===== src/rtl/mdr_unit.sv =====
// Memory data register with a small read/write handshake engine.
// Holds one data word, loads it from the internal bus or from memory
// (with half/byte lane extraction and sign/zero extension), and presents
// replicated write data plus byte enables while a write is outstanding.
// A wait counter aborts a transaction that never sees mem_ready.
module mdr_unit #(
    parameter int DATA_W  = 32,
    parameter int TIMEOUT = 15
) (
    input  logic                Clock,
    input  logic                Clear,
    input  logic [DATA_W-1:0]   BusMuxOut,
    input  logic                MDRin,
    input  logic                Read,
    input  logic                Write,
    input  logic [1:0]          Size,
    input  logic                Signed,
    input  logic [1:0]          AddrLo,
    input  logic [DATA_W-1:0]   Mdatain,
    input  logic                mem_ready,
    output logic [DATA_W-1:0]   BusMuxInMDR,
    output logic [DATA_W-1:0]   Mdataout,
    output logic [DATA_W/8-1:0] ByteEn,
    output logic                mem_rd,
    output logic                mem_wr,
    output logic                busy,
    output logic                done,
    output logic                err
);

    localparam int NB    = DATA_W / 8;
    localparam int CNT_W = (TIMEOUT > 1) ? $clog2(TIMEOUT) : 1;
    // Counter value at which the current waiting cycle is the last one allowed.
    localparam logic [CNT_W-1:0] CNT_LAST = CNT_W'(TIMEOUT - 1);
    localparam logic [CNT_W-1:0] CNT_ONE  = CNT_W'(1);

    typedef enum logic [1:0] {
        IDLE    = 2'd0,
        RD_WAIT = 2'd1,
        WR_WAIT = 2'd2
    } state_t;

    state_t              state_r, state_nx_s;
    logic [DATA_W-1:0]   mdr_r, mdr_nx_s;
    logic [1:0]          size_r, size_nx_s;
    logic                sgn_r, sgn_nx_s;
    logic [1:0]          addr_r, addr_nx_s;
    logic [CNT_W-1:0]    cnt_r, cnt_nx_s;
    logic                done_r, done_nx_s;
    logic                err_r, err_nx_s;
    logic                mem_rd_r, mem_wr_r, busy_r;
    logic                mem_rd_nx_s, mem_wr_nx_s, busy_nx_s;
    logic [NB-1:0]       byte_en_r, byte_en_nx_s;
    logic [DATA_W-1:0]   wdata_r, wdata_nx_s;

    // Pick the addressed half/byte out of a memory word and extend it to full width.
    function automatic logic [DATA_W-1:0] load_extract(input logic [DATA_W-1:0] d,
                                                       input logic [1:0]        sz,
                                                       input logic              sg,
                                                       input logic [1:0]        addr);
        logic [DATA_W-1:0] sh;
        logic [DATA_W-1:0] r;
        sh = d;
        r  = d;
        case (sz)
            2'b01: begin
                sh = d >> {addr[1], 4'b0000};
                r  = {{(DATA_W-16){sg & sh[15]}}, sh[15:0]};
            end
            2'b10: begin
                sh = d >> {addr, 3'b000};
                r  = {{(DATA_W-8){sg & sh[7]}}, sh[7:0]};
            end
            default: begin
                sh = d;
                r  = d;
            end
        endcase
        return r;
    endfunction

    // Copy the low half/byte of the MDR into every lane so any lane can be written.
    function automatic logic [DATA_W-1:0] store_lanes(input logic [DATA_W-1:0] m,
                                                      input logic [1:0]        sz);
        logic [DATA_W-1:0] r;
        case (sz)
            2'b01:   r = {(DATA_W/16){m[15:0]}};
            2'b10:   r = {(DATA_W/8){m[7:0]}};
            default: r = m;
        endcase
        return r;
    endfunction

    // Byte-lane enables for the addressed half/byte; a word touches every lane.
    function automatic logic [NB-1:0] store_enables(input logic [1:0] sz,
                                                    input logic [1:0] addr);
        logic [NB-1:0] r;
        case (sz)
            2'b01:   r = NB'(2'b11) << {addr[1], 1'b0};
            2'b10:   r = NB'(1'b1) << addr;
            default: r = {NB{1'b1}};
        endcase
        return r;
    endfunction

    // Transaction sequencing: next state, MDR update, attribute capture, wait counting.
    always_comb begin
        state_nx_s = state_r;
        mdr_nx_s   = mdr_r;
        size_nx_s  = size_r;
        sgn_nx_s   = sgn_r;
        addr_nx_s  = addr_r;
        cnt_nx_s   = cnt_r;
        done_nx_s  = 1'b0;
        err_nx_s   = err_r;
        case (state_r)
            IDLE: begin
                if (Read || Write) begin
                    // Read has priority; attributes are frozen for the whole transaction.
                    state_nx_s = Read ? RD_WAIT : WR_WAIT;
                    size_nx_s  = Size;
                    sgn_nx_s   = Signed;
                    addr_nx_s  = AddrLo;
                    cnt_nx_s   = {CNT_W{1'b0}};
                    err_nx_s   = 1'b0;
                end else if (MDRin) begin
                    mdr_nx_s = BusMuxOut;
                end else begin
                    state_nx_s = IDLE;
                end
            end
            RD_WAIT: begin
                // A completion on the final waiting cycle still wins over the timeout.
                if (mem_ready) begin
                    mdr_nx_s   = load_extract(Mdatain, size_r, sgn_r, addr_r);
                    state_nx_s = IDLE;
                    done_nx_s  = 1'b1;
                end else if (cnt_r == CNT_LAST) begin
                    state_nx_s = IDLE;
                    err_nx_s   = 1'b1;
                end else begin
                    cnt_nx_s = cnt_r + CNT_ONE;
                end
            end
            WR_WAIT: begin
                if (mem_ready) begin
                    state_nx_s = IDLE;
                    done_nx_s  = 1'b1;
                end else if (cnt_r == CNT_LAST) begin
                    state_nx_s = IDLE;
                    err_nx_s   = 1'b1;
                end else begin
                    cnt_nx_s = cnt_r + CNT_ONE;
                end
            end
            default: begin
                state_nx_s = IDLE;
            end
        endcase
    end

    // Output values for the coming cycle, decoded from the next state so they can be registered.
    always_comb begin
        mem_rd_nx_s  = 1'b0;
        mem_wr_nx_s  = 1'b0;
        busy_nx_s    = 1'b0;
        byte_en_nx_s = {NB{1'b0}};
        wdata_nx_s   = {DATA_W{1'b0}};
        if (state_nx_s == WR_WAIT) begin
            mem_wr_nx_s  = 1'b1;
            busy_nx_s    = 1'b1;
            byte_en_nx_s = store_enables(size_nx_s, addr_nx_s);
            wdata_nx_s   = store_lanes(mdr_nx_s, size_nx_s);
        end else if (state_nx_s == RD_WAIT) begin
            mem_rd_nx_s = 1'b1;
            busy_nx_s   = 1'b1;
        end else begin
            busy_nx_s = 1'b0;
        end
    end

    // State and output registers; Clear forces everything to its idle value at once.
    always_ff @(posedge Clock or negedge Clear) begin
        if (!Clear) begin
            state_r   <= IDLE;
            mdr_r     <= {DATA_W{1'b0}};
            size_r    <= 2'b00;
            sgn_r     <= 1'b0;
            addr_r    <= 2'b00;
            cnt_r     <= {CNT_W{1'b0}};
            done_r    <= 1'b0;
            err_r     <= 1'b0;
            mem_rd_r  <= 1'b0;
            mem_wr_r  <= 1'b0;
            busy_r    <= 1'b0;
            byte_en_r <= {NB{1'b0}};
            wdata_r   <= {DATA_W{1'b0}};
        end else begin
            state_r   <= state_nx_s;
            mdr_r     <= mdr_nx_s;
            size_r    <= size_nx_s;
            sgn_r     <= sgn_nx_s;
            addr_r    <= addr_nx_s;
            cnt_r     <= cnt_nx_s;
            done_r    <= done_nx_s;
            err_r     <= err_nx_s;
            mem_rd_r  <= mem_rd_nx_s;
            mem_wr_r  <= mem_wr_nx_s;
            busy_r    <= busy_nx_s;
            byte_en_r <= byte_en_nx_s;
            wdata_r   <= wdata_nx_s;
        end
    end

    assign BusMuxInMDR = mdr_r;
    assign Mdataout    = wdata_r;
    assign ByteEn      = byte_en_r;
    assign mem_rd      = mem_rd_r;
    assign mem_wr      = mem_wr_r;
    assign busy        = busy_r;
    assign done        = done_r;
    assign err         = err_r;

endmodule


===== config.mk =====
export PLATFORM = asap7
export DESIGN_NAME = mdr_unit
export DESIGN_NICKNAME = d
export VERILOG_FILES = /design/src/rtl/mdr_unit.sv
export SDC_FILE = /design/constraint.sdc
export NUM_CORES = 1
export LEC_CHECK = 0
export BUFFER_PORTS_ARGS = -buffer_cell BUFx2_ASAP7_75t_R
export CAP_MARGIN = 20
export CORE_ASPECT_RATIO = 0.5
export CORE_MARGIN = 1
export CORE_UTILIZATION = 49
export CORNER = BC
export DETAILED_ROUTE_END_ITERATION = 10
export PLACE_DENSITY = 0.81
export SYNTH_ARGS = -nofsm -noshare
export SYNTH_HDL_FRONTEND = slang
export SYNTH_SLANG_ARGS = --single-unit

===== constraint.sdc =====
# times in ps, capacitances in fF
create_clock -name Clock -period 235 [get_ports Clock]
set_input_delay 0 -clock Clock [delete_from_list [all_inputs] [get_ports Clock]]
set_output_delay 0 -clock Clock [all_outputs]
set_load 5 [all_outputs]

==> results of run 1 <==
[cell usage in the layout, fill, tap and decap left out, drive strengths merged]
cell type,n
TIEHI,82
NAND2,13
DFFASRHQN,82
OR2,24
AO221,18
AND3,9
OAI21,4
AND5,1
CKINVDC,2
OA21,68
OA221,1
XOR2,3
OA211,32
AO22,28
AO21,40
OR4,3
AND2,52
BUF,320
AND4,3
XNOR2,3
NOR2,10
AO31,2
INV,91
OR3,16
OA31,7
[stage by stage]
step           hold WS, ps  std cells  setup WS [ps]  instance area [um^2]  utilization, %
2_1_floorplan        -16.9        623           6.59                  77.4               -
3_3_place_gp          8.48        829           12.2                  90.2            62.2
3_5_place_dp          8.41        829           8.37                  90.2            62.2
4_1_cts              0.134        973           6.02                   102            70.0
5_1_grt              0.504        976          0.896                   102            70.2
6_report            -0.607        976           2.93                   102            70.2
[sequential cells by signal, indices dropped and copies added, names as in the netlist, 2 cells and up]
register     cells
cnt_r            4
addr_r           2
BusMuxInMDR     32
ByteEn           4
size_r           2
Mdataout        32
[Yosys cell counts (4+ instances only)]
| library cell | instances |
|---|---|
| OA31x2 | 7 |
| INVx1 | 85 |
| BUFx3 | 5 |
| NOR2x1 | 9 |
| OA211x2 | 32 |
| OR2x2 | 22 |
| OA21x2 | 68 |
| OAI21x1 | 4 |
| BUFx2 | 27 |
| DFFASRHQNx1 | 82 |
| AND2x2 | 51 |
| AND3x1 | 9 |
| AO21x1 | 40 |
| AO22x1 | 28 |
| OR3x1 | 16 |
| AO221x1 | 18 |
| NAND2x1 | 12 |
[worst paths after layout]
| path | startpoint | to | slack (ps) | cells after the start |
|---|---|---|---|---|
| max | addr_r[1] | Mdataout[20] | 3 | 7 |
| min | Clear | BusMuxInMDR[24] | -0.6 | 5 |
| max reg2reg | addr_r[1] | Mdataout[20] | 3 | 7 |
| min reg2reg | err | err | 50 | 2 |
| max in group asynchronous | Clear | BusMuxInMDR[21] | 204 | 5 |
| min in group Clock | Mdatain[17] | BusMuxInMDR[17] | 0.5 | 4 |
[area by class of cell]
cell class                 instances  area (um^2)
clock inverter                     6         1.02
clock buffer                      10        0.991
timing repair buffer             310         23.5
tap                               62         1.81
sequential                        82         31.1
inverter                          87         3.86
multi-input combinational        337         36.0
fill                             765         43.2
tie                               82         3.59
[critical path: cells and delay by family (launching register included)]
family / cells / cell delay (ps)
and+or+nand+nor: 1 / 23
AOI/OAI and AO/OA: 5 / 125
buffers and inverters: 1 / 19
DFF: 1 / 60
[kinds of logic (layout without fill, tap and decap cells)]
kind of cell	after synthesis	after routing	synth area share, %
AOI/OAI and AO/OA	200	200	31.4
xor gates and xnor gates	6	6	1.32
buffers and inverters	122	413	9.06
DFF	82	82	42.1
other	1	82	0.0592
and+or+nand+nor	131	131	16.1
[where the power goes]
group,internal (uW),switching (uW),total (uW)
logic,1020,1110,2130
registers,687,87.8,775
clock network,118,211,329
[metal layers]
| metal | share of wire [%] | GRT usage [%] |
|---|---|---|
| M2 | 31 | 26.2 |
| M7 | 0 | 0 |
| M4 | 15 | 4.32 |
| M6 | 0.14 | 0 |
| M3 | 49 | 25.5 |
| M5 | 5.0 | 3.83 |
[what timing repair did]
action                                 4_1_cts  5_1_grt
setup endpoints to repair                    0       12
endpoints found under the hold margin      148        0
resized for setup                            0        2
setup buffers                                0        3
hold buffers                               128        0
==> results.cfg, run 1 <==
[status]
outcome = finished, violations left
violations = negative hold slack

[clock_network]
root_buffer = BUFx4
cts_buffer_depth = 2
cts_tree = built
clock_sinks = 82
clkLatencyLatePin_ps = 49
numCtsBuffers = 9
cts_htree_levels = 3
clk_pin_slew_ps = 20

[timing]
slew_headroom_pct = 73.2
setup_violations = 0
whs_ps = -0.607
max_freq_ghz = 4.31
hold_viol_final = 1
rsz0062_at_grt = no
clock_skew_ps = 3.80
fin_setup_tns_ps = 0
finalMaxSlewViolations = 0
final.period_utilization_pct = 98.8
period_needed_ps = 232
tightest_slew_ps = 85.7

[placed_design]
port_buffers = 147
hpwlAfterDp_um = 1510
gp_congestion = 0.616

[yosys]
netlist_area_um2 = 73.8
ys_dominant_reg_cell = DFFASRHQNx1
ys_ff_latch = 82
syn_inst = 542
yosysSeqAreaShare_pct = 42.1
synth_area_leader_cell = DFFASRHQNx1
ys_types = 35
async_reset_ff_share_pct = 100
syn_area_per_cell_um2 = 0.136
netlist.area_leader.share_pct = 42.1
ys_top_cells_by_area = DFFASRHQNx1 42%, OA21x2 9.4%, AND2x2 6.0%
yosys_warnings = 1

[routing]
drtAntennaViolNets = 0
drt_iter0_markers = 258
via_count = 6899
via_per_inst = 7.07
m4_length_um = 303
avgRoutedWirePerCell_um = 2.13
dr.pass1.iters = 4
drt-m2-wl_um = 646
drc_errors = 0
routed-wl-m3_um = 1020
drt_wl_total_um = 2070

[worst_hold_path]
hold_class = in -> async

[floorplanning]
die_x_um = 19.4
dieArea_um2 = 207
coreArea_um2 = 145
die_h_um = 10.7
ios = 148
row_count = 31
start_util_pct = 50.9

[global_routing]
track_usage_pct = 12.2
grt_max_degree = 51
grt_pass1_vias = 6481
grt_pass1_wl_um = 3150
overflow = 0

[setup_path]
cp_data_required_time_ps = 281
crit_chain = AND2x2 > AO21x1 > AO22x1 > BUFx6f > AO221x1 > AO221x1 > OA211x2
crit_path_frequent_cell = AO221x1
critical_path.max_stage_delay_ps = 60
arrival_ps = 278
critPathMaxFanout = 8
slowest_stage = DFFASRHQNx1
critPathKind = reg -> reg
worstSetupStartpointType = flip-flop
end_kind = flip-flop

[flow_run]
max_cap_violations = 0

[layout]
antenna_cells = 0
drive_above_1_share_pct = 57.2
area_growth_pct = 38.0
fin_nets = 984

[power]
power_density_mw_per_mm2 = 31700
power_leakage_uw = 0.0536
ir_drop_mv = 7.75
total_power_uw = 3230
No activity file was read; power rests on OpenSTA's default activity.
==> run 2, diff against run 1 <==
- SETUP_SLACK_MARGIN: default -> 20.0
- TNS_END_PERCENT: default -> 10
==> results.cfg, run 2 (same netlist as run 1, synthesis figures left out) <==
[status]
outcome = finished, violations left
violations = negative hold slack

[power]
p_int_uw = 1830
p_switching_uw = 1410
power_density_mw_per_mm2 = 31500
p_seq_share_pct = 24.1
swShare_pct = 43.5
ir_drop_mv = 7.77
p_clk_share_pct = 10.5
p_comb_share_pct = 65.5
power_leakage_uw = 0.0553

[clock_network]
numCtsBuffers = 9
clock_sinks = 82
cts_tree = built
root_buffer = BUFx4
cts_htree_levels = 3
clk_pin_slew_ps = 22
cts_buffer_depth = 2
clkLatencyLatePin_ps = 49

[timing]
fin_setup_tns_ps = 0
clock_skew_ps = 3.59
tightest_slew_ps = 92.4
finalMaxSlewViolations = 0
final.period_utilization_pct = 95.0
whs_ps = -0.155
hold_viol_final = 1
rsz0062_at_grt = yes
setup_violations = 0
max_freq_ghz = 4.48
slew_headroom_pct = 71.1
period_needed_ps = 223

[setup_path]
r2r-end = Mdataout[28]
critPathKind = reg -> reg
arrival_ps = 259
critPathMaxFanout = 12
r2r-start = addr_r[1]
crit_chain = INVx2 > AO21x1 > BUFx3 > AND2x2 > OA21x2 > OA211x2 > OA31x2
cp_data_required_time_ps = 271
critical_path.max_stage_delay_ps = 53
slowest_stage = DFFASRHQNx1
end_kind = flip-flop
reg2regPathDepth = 7
r2r_slack_ps = 12
worstSetupStartpointType = flip-flop

[routing]
via_count = 6955
drc_errors = 0
drt_wl_total_um = 2140
avgRoutedWirePerCell_um = 2.19
drt_iter0_markers = 208
drtAntennaViolNets = 0
via_per_inst = 7.13
dr.pass1.iters = 4

[layout]
layout_commonest_cell = BUFx2
post-route-util_pct = 70.9
n_fill_cell = 702
final_cell_mix = 269 x BUFx2, 83 x INVx1, 82 x DFFASRHQNx1, 82 x TIEHIx1, 68 x OA21x2
fin_nets = 983
area_growth_pct = 39.2
antenna_cells = 0
drive_above_1_share_pct = 57.9

[global_routing]
grt_pass1_vias = 6397
track_usage_pct = 12.6
overflow = 0
grt_pass1_wl_um = 3220
grt_max_degree = 46

[placed_design]
port_buffers = 147
hpwlAfterDp_um = 1500
gp_congestion = 0.632

[floorplanning]
die_x_um = 19.4
start_util_pct = 50.9
ios = 148
dieArea_um2 = 207
row_count = 31
coreArea_um2 = 145
die_h_um = 10.7

[worst_hold_path]
hold_class = in -> async

[flow_run]
max_cap_violations = 0
## run 2: critical path, delay by kind of cell, from the launching register on
kind | cells | cell delay [ps]
AND/OR/NAND/NOR | 1 | 20
flip-flops | 1 | 53
buffers and inverters | 2 | 36
AO/OA/AOI/OAI | 4 | 97
## run 2: area by class of cell
type	count	area, um^2	area share, %
clock buffers	10	1.09	1.06
clock inverters	6	0.802	0.780
inverters	87	3.89	3.79
multi-input cells	338	36.6	35.6
flip-flops and latches	82	31.1	30.2
well taps	62	1.81	1.76
tie cells	82	3.59	3.49
repair buffers	308	23.9	23.2
## run 2: per-stage QoR
stage          hold slack [ps]  power, uW  instance area (um^2)  std cells  setup WS, ps
2_1_floorplan            -16.9       2330                  77.7        623          18.7
3_3_place_gp              18.6       2690                  90.0        823          6.90
3_5_place_dp              19.2       2700                  90.0        823          6.06
4_1_cts                 0.0815       3190                   102        968          15.9
5_1_grt                  0.439       3320                   103        975          8.24
6_report                -0.155       3240                   103        975          11.7
## run 2: worst max-delay path by stage
stage               from            to  slack, ps  depth (start not counted)
6_report       addr_r[1]  Mdataout[28]         12                          7
5_1_grt        addr_r[1]  Mdataout[22]          8                          8
4_1_cts           mem_wr  Mdataout[22]         16                          7
3_5_place_dp      mem_wr  Mdataout[17]          6                          7
3_3_place_gp      mem_wr  Mdataout[29]          7                          7
2_1_floorplan     mem_wr  Mdataout[20]         19                          9
## run 2: what timing repair did
item / CTS / global route
pin swaps: 2 / 3
setup buffers: 8 / 3
hold buffers: 119 / 1
gates cloned: 2 / 3
endpoints found under the hold margin: 86 / 1
resized for setup: 11 / 7
endpoints found under the setup margin: 26 / 43
## run 2: power by group through the flow
stage	Sequential [uW]	Combinational [uW]	Clock, uW
after global placement	792	1900	0
after detailed placement	794	1910	0
final	779	2120	339
after floorplan	774	1550	0
after global routing	788	2180	354
after CTS	777	2070	338
## run 2: routing by layer
| layer | vias to the layer above | global-route usage, % | wire [um] |
|---|---|---|---|
| M5 | 0 | 4.70 | 127 |
| M7 | - | 0 | 0 |
| M2 | 3587 | 27.7 | 653 |
| M4 | 137 | 4.45 | 352 |
| M6 | 0 | 0 | 0 |
| M3 | 729 | 24.9 | 1010 |
| M1 | 2502 | - | - |
==> run 3, diff against run 2 <==
- PLACE_DENSITY: 0.81 -> 0.85
- clock period: 235 -> 190 ps (I/O delays scaled with it)
==> results.cfg, run 3 (same netlist as run 1, synthesis figures left out) <==
[status]
outcome = finished, violations left
violations = negative setup slack

[timing]
slew_headroom_pct = 57.6
whs_ps = 2.01
fin_ws_ps = -25.5
period_needed_ps = 216
final.period_utilization_pct = 113
tightest_slew_ps = 136
fin_setup_tns_ps = -763
clock_skew_ps = 4.15
rsz0062_at_grt = yes
finalMaxSlewViolations = 0
setup_violations = 53
max_freq_ghz = 4.64
hold_viol_final = 0

[floorplanning]
ios = 148
dieArea_um2 = 207
coreArea_um2 = 145
die_h_um = 10.7
die_x_um = 19.4
row_count = 31
start_util_pct = 50.9

[global_routing]
track_usage_pct = 13.2
grt_pass1_wl_um = 3370
grt_pass1_vias = 6696
overflow = 0
grt_max_degree = 51

[setup_path]
cp-startpoint = mem_wr
crit_path_end = Mdataout[28]
r2r_slack_ps = -26
arrival_ps = 261
reg2regPathDepth = 8
end_kind = flip-flop
worstSetupStartpointType = flip-flop
critPathMaxFanout = 7
r2r-start = mem_wr
critPathKind = reg -> reg
cp_data_required_time_ps = 236
r2r-end = Mdataout[28]

[clock_network]
cts_htree_levels = 3
root_buffer = BUFx4
clock_sinks = 82
cts_buffer_depth = 2
cts_tree = built
clk_pin_slew_ps = 22
numCtsBuffers = 9
clkLatencyLatePin_ps = 50

[power]
total_power_uw = 4150
swShare_pct = 43.0
p_clk_share_pct = 10.1
p_switching_uw = 1790
p_int_uw = 2370
p_comb_share_pct = 67.0
power_density_mw_per_mm2 = 38600
power_leakage_uw = 0.0602
ir_drop_mv = 10.2
p_seq_share_pct = 22.9

[placed_design]
gp_congestion = 0.618
dpl_cell_area_um2 = 93.9
hpwlAfterDp_um = 1550
dpl.cell_count = 865
port_buffers = 147

[routing]
via_count = 7270
drt_wl_total_um = 2280
avgRoutedWirePerCell_um = 2.24
via_per_inst = 7.12
drtAntennaViolNets = 0
drc_errors = 0
drt_iter0_markers = 210
dr.pass1.iters = 4

[layout]
final_cell_mix = 272 x BUFx2, 82 x DFFASRHQNx1, 82 x TIEHIx1, 82 x INVx1, 68 x OA21x2
layout_commonest_cell = BUFx2
n_fill_cell = 634
fin_nets = 1029
antenna_cells = 0
drive_above_1_share_pct = 61.6
layout.cells.non_filler = 1021
final_area_um2 = 108
area_growth_pct = 45.8

[flow_run]
max_cap_violations = 0

[worst_hold_path]
hold_depth = 4
worstHoldStart = BusMuxOut[11]
hold_class = in -> reg
==> run 3: cell types whose count changed in the layout (fill, tap and decap cells not counted), sizes merged <==
cell	delta
AO22	+1
NOR2	-1
BUF	+46
==> run 3: metal layers <==
metal | wire, um | part of all wire [%] | track usage [%]
M7 | 0 | 0 | 0
M6 | 1 | 0.044 | 0
M5 | 141 | 6.2 | 5.06
M4 | 387 | 17 | 4.60
M3 | 1090 | 48 | 27.2
M2 | 661 | 29 | 28.1
==> run 3: layout make-up <==
class | instances | area, um^2 | share of cell area [%]
sequential | 82 | 31.1 | 28.9
inverter | 87 | 3.91 | 3.63
tap | 62 | 1.81 | 1.68
multi-input combinational | 338 | 37.1 | 34.5
timing repair buffer | 354 | 28.3 | 26.2
clock inverter | 6 | 0.787 | 0.731
clock buffer | 10 | 1.09 | 1.02
tie | 82 | 3.59 | 3.33
==> run 3: timing repair <==
item / CTS / global route
resized for setup: 24 / 21
pin swaps: 34 / 25
setup endpoints to repair: 77 / 78
hold buffers: 120 / 4
gates cloned: 4 / 2
setup buffers: 6 / 4
endpoints found under the hold margin: 139 / 4
==> run 3: metrics by stage <==
step	setup WS, ps	util, %
5_1_grt	-30.8	74.2
2_1_floorplan	-25.7	-
6_report	-25.5	74.2
3_5_place_dp	-26.4	64.7
4_1_cts	-25.2	73.2
3_3_place_gp	-22.2	64.7
==> run 3: power by group through the flow <==
stage               registers (uW)  clock network (uW)  logic (uW)
finish                         952                 419        2780
global route                   961                 435        2860
CTS                            949                 416        2680
detailed placement             968                   0        2540
global placement               964                   0        2520
floorplan                      957                   0        1930
==> run 3: how the worst min path moves through the flow <==
stage	slack, ps	endpoint
detailed placement	20	done
floorplan	-17	BusMuxInMDR[0]
CTS	0.3	BusMuxInMDR[24]
finish	2	BusMuxInMDR[11]
global placement	20	done
global route	1	BusMuxInMDR[11]
==> run 3: worst max-delay path, stage by stage (launching register included) <==
cell and delay (ps):
DFFASRHQNx1 48, BUFx3 17, NAND2x2 8, OR3x2 33, BUFx6f 21, OR2x2 18
OA211x2 28, OA21x2 19, OA31x2 16
